<file path="config.mk">
export PLATFORM = asap7
export DESIGN_NAME = mesh_network_interface
export DESIGN_NICKNAME = d
export VERILOG_FILES = /design/src/rtl/mesh_network_interface.sv
export SDC_FILE = /design/constraint.sdc
export NUM_CORES = 1
export LEC_CHECK = 0
export CORE_AREA = 1.5 1.5 21.3 21.5
export CORNER = BC
export CTS_BUF_LIST = BUFx8_ASAP7_75t_R
export DETAILED_ROUTE_END_ITERATION = 10
export DIE_AREA = 0 0 22.8 23
export DONT_BUFFER_PORTS = 1
export HOLD_SLACK_MARGIN = 12.0
export PLACE_DENSITY = 0.83
export RECOVER_POWER = 100
export SYNTH_ARGS = -nofsm -noshare
export SYNTH_HDL_FRONTEND = slang
export SYNTH_SLANG_ARGS = --single-unit
export TNS_END_PERCENT = 20
</file>
<file path="constraint.sdc">
# times in ps, capacitances in fF
create_clock -name clk -period 280 [get_ports clk]
set_clock_uncertainty 10 [all_clocks]
set_input_delay 56 -clock clk [delete_from_list [all_inputs] [get_ports clk]]
set_output_delay 56 -clock clk [all_outputs]
set_load 2 [all_outputs]
</file>
<file path="src/rtl/mesh_network_interface.sv">
// Endpoint network interface for a mesh router LOCAL port.
// TX: core flits are queued and injected as {addr,data} router flits.
// RX: ejected flits are queued for the core, with a destination check against this node.
// Also provides saturating flit counters, a sticky misroute flag and an injection-stall watchdog.
`timescale 1ns/1ps

module mesh_network_interface #(
    parameter int DATA_WIDTH   = 32,
    parameter int ADDR_WIDTH   = 8,
    parameter int X_ADDR_WIDTH = 4,
    parameter int Y_ADDR_WIDTH = 4,
    parameter int TX_DEPTH     = 4,
    parameter int RX_DEPTH     = 4,
    parameter int COUNT_WIDTH  = 16,
    parameter int STALL_LIMIT  = 64
) (
    input  logic                    clk,
    input  logic                    rst_n,
    input  logic [X_ADDR_WIDTH-1:0] local_x_addr,
    input  logic [Y_ADDR_WIDTH-1:0] local_y_addr,
    input  logic                    tx_valid_i,
    input  logic [X_ADDR_WIDTH-1:0] tx_dest_x_i,
    input  logic [Y_ADDR_WIDTH-1:0] tx_dest_y_i,
    input  logic [DATA_WIDTH-1:0]   tx_data_i,
    output logic                    tx_ready_o,
    output logic                    net_valid_o,
    output logic [DATA_WIDTH-1:0]   net_data_o,
    output logic [ADDR_WIDTH-1:0]   net_addr_o,
    input  logic                    net_ready_i,
    input  logic                    net_valid_i,
    input  logic [DATA_WIDTH-1:0]   net_data_i,
    input  logic [ADDR_WIDTH-1:0]   net_addr_i,
    output logic                    net_ready_o,
    output logic                    rx_valid_o,
    output logic [DATA_WIDTH-1:0]   rx_data_o,
    output logic [ADDR_WIDTH-1:0]   rx_addr_o,
    input  logic                    rx_ready_i,
    input  logic                    clear_i,
    output logic [COUNT_WIDTH-1:0]  tx_count_o,
    output logic [COUNT_WIDTH-1:0]  rx_count_o,
    output logic                    misroute_o,
    output logic                    stall_o
);

    localparam int TX_PW   = $clog2(TX_DEPTH);
    localparam int RX_PW   = $clog2(RX_DEPTH);
    localparam int PAD_W   = ADDR_WIDTH - X_ADDR_WIDTH - Y_ADDR_WIDTH;
    localparam int STALL_W = $clog2(STALL_LIMIT + 1);

    localparam logic [TX_PW:0]       TX_FULL   = (TX_PW + 1)'(TX_DEPTH);
    localparam logic [RX_PW:0]       RX_FULL   = (RX_PW + 1)'(RX_DEPTH);
    localparam logic [STALL_W-1:0]   STALL_MAX = STALL_W'(STALL_LIMIT);

    logic [ADDR_WIDTH-1:0]   tx_addr_mem [TX_DEPTH];
    logic [DATA_WIDTH-1:0]   tx_data_mem [TX_DEPTH];
    logic [TX_PW-1:0]        tx_wr_ptr;
    logic [TX_PW-1:0]        tx_rd_ptr;
    logic [TX_PW:0]          tx_cnt;

    logic [ADDR_WIDTH-1:0]   rx_addr_mem [RX_DEPTH];
    logic [DATA_WIDTH-1:0]   rx_data_mem [RX_DEPTH];
    logic [RX_PW-1:0]        rx_wr_ptr;
    logic [RX_PW-1:0]        rx_rd_ptr;
    logic [RX_PW:0]          rx_cnt;

    logic                    tx_push;
    logic                    tx_pop;
    logic                    rx_push;
    logic                    rx_pop;
    logic [ADDR_WIDTH-1:0]   tx_addr_packed;
    logic [X_ADDR_WIDTH-1:0] rx_x;
    logic [Y_ADDR_WIDTH-1:0] rx_y;
    logic                    rx_misrouted;
    logic [STALL_W-1:0]      stall_cnt;

    // Coordinates occupy the address MSBs, X above Y; any remaining low bits are zero.
    assign tx_addr_packed = ADDR_WIDTH'({tx_dest_x_i, tx_dest_y_i}) << PAD_W;
    assign rx_x           = net_addr_i[ADDR_WIDTH-1 -: X_ADDR_WIDTH];
    assign rx_y           = net_addr_i[ADDR_WIDTH-X_ADDR_WIDTH-1 -: Y_ADDR_WIDTH];
    assign rx_misrouted   = ({rx_x, rx_y} != {local_x_addr, local_y_addr});

    // Readies come only from registered occupancy, so the router's valid can depend on them safely.
    assign tx_ready_o  = (tx_cnt != TX_FULL);
    assign net_ready_o = (rx_cnt != RX_FULL);
    assign net_valid_o = (tx_cnt != '0);
    assign rx_valid_o  = (rx_cnt != '0);

    assign tx_push = tx_valid_i  && tx_ready_o;
    assign tx_pop  = net_valid_o && net_ready_i;
    assign rx_push = net_valid_i && net_ready_o;
    assign rx_pop  = rx_valid_o  && rx_ready_i;

    // Payload outputs are forced to zero while the matching valid is low.
    assign net_data_o = net_valid_o ? tx_data_mem[tx_rd_ptr] : '0;
    assign net_addr_o = net_valid_o ? tx_addr_mem[tx_rd_ptr] : '0;
    assign rx_data_o  = rx_valid_o  ? rx_data_mem[rx_rd_ptr] : '0;
    assign rx_addr_o  = rx_valid_o  ? rx_addr_mem[rx_rd_ptr] : '0;

    assign stall_o = (stall_cnt == STALL_MAX);

    // FIFO storage; contents need no reset because the outputs are masked by occupancy.
    always_ff @(posedge clk) begin
        if (tx_push) begin
            tx_addr_mem[tx_wr_ptr] <= tx_addr_packed;
            tx_data_mem[tx_wr_ptr] <= tx_data_i;
        end
        if (rx_push) begin
            rx_addr_mem[rx_wr_ptr] <= net_addr_i;
            rx_data_mem[rx_wr_ptr] <= net_data_i;
        end
    end

    // TX FIFO pointers and occupancy.
    always_ff @(posedge clk or negedge rst_n) begin
        if (!rst_n) begin
            tx_wr_ptr <= '0;
            tx_rd_ptr <= '0;
            tx_cnt    <= '0;
        end else begin
            if (tx_push) tx_wr_ptr <= tx_wr_ptr + 1'b1;
            if (tx_pop)  tx_rd_ptr <= tx_rd_ptr + 1'b1;
            case ({tx_push, tx_pop})
                2'b10:   tx_cnt <= tx_cnt + 1'b1;
                2'b01:   tx_cnt <= tx_cnt - 1'b1;
                default: tx_cnt <= tx_cnt;
            endcase
        end
    end

    // RX FIFO pointers and occupancy.
    always_ff @(posedge clk or negedge rst_n) begin
        if (!rst_n) begin
            rx_wr_ptr <= '0;
            rx_rd_ptr <= '0;
            rx_cnt    <= '0;
        end else begin
            if (rx_push) rx_wr_ptr <= rx_wr_ptr + 1'b1;
            if (rx_pop)  rx_rd_ptr <= rx_rd_ptr + 1'b1;
            case ({rx_push, rx_pop})
                2'b10:   rx_cnt <= rx_cnt + 1'b1;
                2'b01:   rx_cnt <= rx_cnt - 1'b1;
                default: rx_cnt <= rx_cnt;
            endcase
        end
    end

    // Saturating flit counters and sticky misroute flag; clear wins over a same-cycle update.
    always_ff @(posedge clk or negedge rst_n) begin
        if (!rst_n) begin
            tx_count_o <= '0;
            rx_count_o <= '0;
            misroute_o <= 1'b0;
        end else if (clear_i) begin
            tx_count_o <= '0;
            rx_count_o <= '0;
            misroute_o <= 1'b0;
        end else begin
            if (tx_pop && (tx_count_o != '1)) tx_count_o <= tx_count_o + 1'b1;
            if (rx_push && (rx_count_o != '1)) rx_count_o <= rx_count_o + 1'b1;
            if (rx_push && rx_misrouted) misroute_o <= 1'b1;
        end
    end

    // Injection-stall watchdog: counts blocked-head cycles, restarts whenever the head moves or TX drains.
    always_ff @(posedge clk or negedge rst_n) begin
        if (!rst_n) begin
            stall_cnt <= '0;
        end else if (!net_valid_o || tx_pop) begin
            stall_cnt <= '0;
        end else if (stall_cnt != STALL_MAX) begin
            stall_cnt <= stall_cnt + 1'b1;
        end
    end

endmodule

</file>
# [After elaboration in Yosys (flattened, before gate mapping)]
# Memories as Yosys holds them, arrays and structs flattened.
# Cells that the tools add are included.
[totals] n_memories=4 word_cells=71 ff_bits=54 mem_bits_rw=320
[op_classes] n_addsub=11 muxes=18 n_eq_ne=11 reduce_logical=17
[mem_list] name="rx_data_mem" words=4 width=32 rd=1 rd_ports_with_merged_regs=0 write_ports=1 line="61" rtl="logic [DATA_WIDTH-1:0] rx_data_mem [RX_DEPTH];"
[mem_list] name="tx_data_mem" words=4 width=32 rd=1 rd_ports_with_merged_regs=0 write_ports=1 line="55" rtl="logic [DATA_WIDTH-1:0] tx_data_mem [TX_DEPTH];"
[mem_list] name="rx_addr_mem" words=4 width=8 rd=1 rd_ports_with_merged_regs=0 write_ports=1 line="60" rtl="logic [ADDR_WIDTH-1:0] rx_addr_mem [RX_DEPTH];"
[mem_list] name="tx_addr_mem" words=4 width=8 rd=1 rd_ports_with_merged_regs=0 write_ports=1 line="54" rtl="logic [ADDR_WIDTH-1:0] tx_addr_mem [TX_DEPTH];"
[op_table] cell="16-bit 2-to-1 mux" count=4
[op_table] cell="32-bit 2-to-1 mux" count=2
[op_table] cell="16-bit by 1-bit adder with 16-bit output, second input constant" count=2
[op_table] cell="16-bit != test, second input constant" count=2
[op_table] cell="8-bit 2-to-1 mux" count=2
[op_table] cell="7-bit 2-to-1 mux" count=2
[op_table] cell="3-bit one-hot mux with 2 select lines" count=2
[op_table] cell="2-bit nonzero test" count=6
[op_table] cell="2-bit by 1-bit adder with 2-bit output, second input constant" count=4
[op_table] cell="8-bit != test" count=1
[op_table] cell="7-bit by 1-bit adder with 7-bit output, second input constant" count=1
[op_table] cell="7-bit equality test, second input constant" count=1
[op_table] cell="1-bit logical AND" count=7
[op_table] cell="7-bit != test, second input constant" count=1
[op_table] cell="3-bit by 1-bit adder with 3-bit output, second input constant" count=2
[op_table] cell="1-bit 2-to-1 mux" count=6
[op_table] cell="3-bit != test, second input constant" count=2
[op_table] cell="3-bit nonzero test" count=2
[op_table] cell="3-bit by 1-bit subtractor with 3-bit output, second input constant" count=2
[op_table] cell="2-bit by 1-bit equality test with 1-bit output, second input constant" count=2
[op_table] cell="2-bit equality test, second input constant" count=2
[op_table] cell="1-bit logical NOT" count=1
[op_table] cell="1-bit logical OR" count=1

# [Depth between registers and ports, before layout]
[depth] depth_word=5 depth_mapped=8 mapped_depth_nobuf=6

# [Worst setup path after synthesis]
# OpenSTA, ideal clock, no wires.
[synth_path] kind="register -> output" start="register rx_cnt[0]" end="output port rx_addr_o[0]" n_path_buf=2 stages_incl_launch_ff=6 arrival_ps=157.5 slack_ps=56.5 cell_sequence="DFFASRHQNx1 NAND2x1 OR2x2 BUFx2 BUFx2 OA21x2"
[synth_between] elab_chain_cells=2
[synth_lines] item="start, declared" line="64" rtl="logic [RX_PW:0] rx_cnt;"
[synth_lines] item="start signal, assigned" line="140" rtl="2'b10: rx_cnt <= rx_cnt + 1'b1;"
[synth_lines] item="start signal, assigned" line="141" rtl="2'b01: rx_cnt <= rx_cnt - 1'b1;"
[synth_lines] item="start signal, assigned" line="142" rtl="default: rx_cnt <= rx_cnt;"
[synth_lines] item="3-bit nonzero test" line="86" rtl="assign rx_valid_o = (rx_cnt != '0);"
[synth_lines] item="net rx_valid_o" line="34" rtl="output logic rx_valid_o,"
[synth_lines] item="8-bit 2-to-1 mux" line="97" rtl="assign rx_addr_o = rx_valid_o ? rx_addr_mem[rx_rd_ptr] : '0;"
[synth_lines] item="end, declared" line="36" rtl="output logic [ADDR_WIDTH-1:0] rx_addr_o,"
# The timed path passes the listed nets, and every way through them passes these cells.

# [Final worst setup path]
[layout_path] start="register tx_rd_ptr[0]" end="output port net_data_o[1]"
[layout_between] elab_chain_cells=2
[layout_lines] item="start, declared" line="57" rtl="logic [TX_PW-1:0] tx_rd_ptr;"
[layout_lines] item="start signal, assigned" line="121" rtl="if (tx_pop) tx_rd_ptr <= tx_rd_ptr + 1'b1;"
[layout_lines] item="memory 4 x 32 bit"
[layout_lines] item="32-bit 2-to-1 mux" line="94" rtl="assign net_data_o = net_valid_o ? tx_data_mem[tx_rd_ptr] : '0;"
[layout_lines] item="end, declared" line="27" rtl="output logic [DATA_WIDTH-1:0] net_data_o,"
# Every way passes these cells.

==> results.md <==
- Status: complete, but fails checks
- Failing checks: negative setup slack
- Hold Path Class: input port to register
- Fin cells: 2498
- Max VDD drop: 12.7 mV
- Post-DRT Antenna Nets: 0
- Clk slew on worst S/H paths: 12 ps
- Chip height: 23 um
- Fin. Hold Viols: 0
- Sw Pwr: 4.26 mW
- RSZ-0062 raised after global routing: true
- Pleak: 171 nW
- Sw frac: 0.355
- Fin crit share: 1.07
- Synth unique cells: 33
- Placer Congestion: 0.564
- Comb power frac: 0.496
- Iter 0 DRT Violations: 395
- Req. time, crit path: 214 ps
- FFs w/ async S/R, synth: 0.144
- Vias: 18400
- Core box area: 390 um2
- Overflow after GRT: 0
- Crit path kind: register to output pin
- Clk root buf: BUFx8
- Worst setup margin: -18.9 ps
- Via density: 7.38
- Maximum root-to-sink buffer count: 3
- Placed cell count: 2065
- Vias in the first global route: 17100
- Count of input and output buffers: 0
- Setup crit start kind: register
- Fmax: 3350 MHz
- Worst-Skew Late Latency: 65 ps
- Post-synth top area share: 0.370
- Largest cells by area after synthesis: DFFHQNx1 (37%), AO21x1 (11%), NOR2x1 (11%), DFFASRHQNx1 (8.1%), OA211x2 (7.7%)
- Rows: 73
- Area added between synthesis and finish: 16.8%
- Yosys warnings: 1
- Max_slew headroom: 0.304
- CTS Buf Count: 43
- Syn Inst Count: 1959
- Syn_area_per_cell: 0.129 um2
- Fin nets: 2420
- Drt drc: 0
- Sequential-to-total area share from yosys stat: 0.452
- Ys flop type: DFFHQNx1
- Die area: 524 um2
- CTS Sinks: 374
- Max H-tree Level: 2
- Pin count of the biggest net entering global routing: 55
- Synth Cell Area: 252 um2
- Hold Slack: 15.7 ps
- N_diodes: 0
- GRT Util Overall: 0.126
- Worst Path Arrival: 233 ps
- Die Wd: 22.8 um
- Crit end category: output pin
- Setup-failing EPs final: 85
- Final Max Tran Viols: 0
- Sequential power share: 0.372
- #FFs+latches synth: 374
- Pre-CTS setup slack: 40.8 ps
- Crit-path max FO: 33
- Cell internal pwr: 7.74 mW
- Clock Power Share: 0.132
- CTS tree: built
- Share of post-route cells with drive strength above 1: 0.343
- Pwr/cell area: 40800 nW/um2
- First-pass GRT wire length: 8850 um
- Dpl hpwl: 3180 um
- DRT Wirelength: 5610 um
- Initial Utilization: 0.647
- Drt pass-1 iters: 4
- Max cap viols: 0
- Min cycle time layout: 299 ps
- DR WL/cell: 2.25 um
- Actual slew at the worst max-slew pin: 223 ps
- IO Pins: 213
- Yosys top cell by area: DFFHQNx1
==> timing repair <==
action                                  in CTS  in global routing
endpoints found under the setup margin      81                 80
hold buffers                               333                  1
resized for setup                           72                  8
setup buffers                               13                  1
cloned                                      11                  2
pin swaps                                   44                 14
endpoints found under the hold margin      403                  3
==> worst max-delay path, cell delays in order (launching register included) <==
cell         delay (ps)
DFFASRHQNx1          43
BUFx6f               18
BUFx10               23
NAND2x1              20
OA211x2              22
OA21x2               19
==> placed cells by master, fill, tap and decap left out, types with 2 or more instances in the layout <==
master,synthesis,final
AND3x1,23,22
XNOR2x2,23,23
BUFx12f,0,10
INVx1,213,229
BUFx10,0,3
TIEHIx1,1,54
XOR2x2,9,9
AOI221x1,2,2
OR3x1,18,18
AND2x2,18,18
NOR2x1,329,329
OR5x1,8,8
NOR3x1,2,2
AO21x1,329,329
DFFASRHQNx1,54,54
INVx3,0,2
BUFx4f,3,4
NAND2x2,0,27
NAND2x1,169,142
OA21x2,86,86
OR2x2,11,10
BUFx16f,0,4
DFFHQNx1,320,320
BUFx2,117,363
AOI211x1,4,4
AOI21x1,3,3
OR4x1,7,8
BUFx3,18,9
BUFx6f,1,11
BUFx8,0,54
OA211x2,167,167
OAI21x1,13,13
AND4x1,5,5
AND3x2,1,2
==> metrics by stage <==
stage          TNS, ps  total power [mW]   util  instance area [um2]
2_1_floorplan        0              9.12      -                  254
3_3_place_gp         0              9.50  0.651                  253
3_5_place_dp         0              9.57  0.651                  253
4_1_cts           -106              11.9  0.757                  295
5_1_grt          -1081              12.4  0.756                  294
6_report          -434              12.0  0.756                  294
==> cells by family (layout without fill, tap and decap cells) <==
family                 Yosys count  in the layout  share of synthesized area
XOR/XNOR                        33             33                     0.0211
AO/OA/AOI/OAI                  606            606                      0.240
other                            1             54                   0.000174
buffers and inverters          352            692                     0.0791
AND/OR/NAND/NOR                593            593                      0.208
flip-flops                     374            374                      0.452
==> area by class of cell <==
class,instances,area (um2)
clock buffer,53,9.27
fill,1567,95.2
timing repair buffer,407,34.6
clock inverter,19,0.875
inverter,213,9.35
multi-input combinational,1232,120
tap,146,4.26
sequential,374,114
tie,54,2.36
==> final timing paths <==
kind	endpoint	slack (ps)	depth (start not counted)	start
min in group asynchronous	rx_rd_ptr[0]$_DFFE_PN0P_	18	2	rst_n
worst min register to register	rx_count_o[5]$_DFFE_PN0P_	34	1	rx_count_o[5]$_DFFE_PN0P_
worst min-delay path	rx_rd_ptr[1]$_DFFE_PN0P_	16	3	rx_ready_i
worst max-delay path	net_data_o[1]	-19	5	tx_rd_ptr[0]$_DFFE_PN0P_
max in group asynchronous	tx_count_o[9]$_DFFE_PN0P_	187	2	rst_n
worst max register to register	rx_data_mem[3][6]$_DFFE_PP_	-10	7	rx_cnt[0]$_DFFE_PN0P_
==> sequential cells by signal, summed over array words and instances (netlist names) <==
| signal | cells |
|---|---|
| misroute_o | 1 |
| rx_addr_mem | 32 |
| rx_cnt | 3 |
| rx_count_o | 16 |
| rx_data_mem | 128 |
| rx_rd_ptr | 2 |
| rx_wr_ptr | 2 |
| stall_cnt | 7 |
| tx_addr_mem | 32 |
| tx_cnt | 3 |
| tx_count_o | 16 |
| tx_data_mem | 128 |
| tx_rd_ptr | 2 |
| tx_wr_ptr | 2 |
==> cell usage after synthesis, drive strengths merged, types with 13 or more instances <==
cell type	n
OA21	86
XNOR2	24
DFFASRHQN	54
AO21	329
BUF	139
AND2	18
DFFHQN	320
INV	213
OR3	18
NAND2	169
NOR2	329
AND3	24
OA211	167
OAI21	13
==> per-layer routing <==
layer	GRT usage	vias up	wire (um)
M1	-	7106	-
M2	0.265	9712	1810
M3	0.273	1411	2860
M4	0.0412	198	740
M5	0.0320	0	202
M6	0	0	0
M7	0	-	0
==> power by group through the flow <==
stage / sequential (mW) / clock (mW) / combinational (mW)
6_report: 4.47 / 1.58 / 5.94
5_1_grt: 4.52 / 1.65 / 6.19
4_1_cts: 4.45 / 1.58 / 5.88
3_5_place_dp: 4.50 / 0 / 5.07
3_3_place_gp: 4.49 / 0 / 5.01
2_1_floorplan: 4.43 / 0 / 4.69
Note: power is estimated with default switching activity, not from simulation.
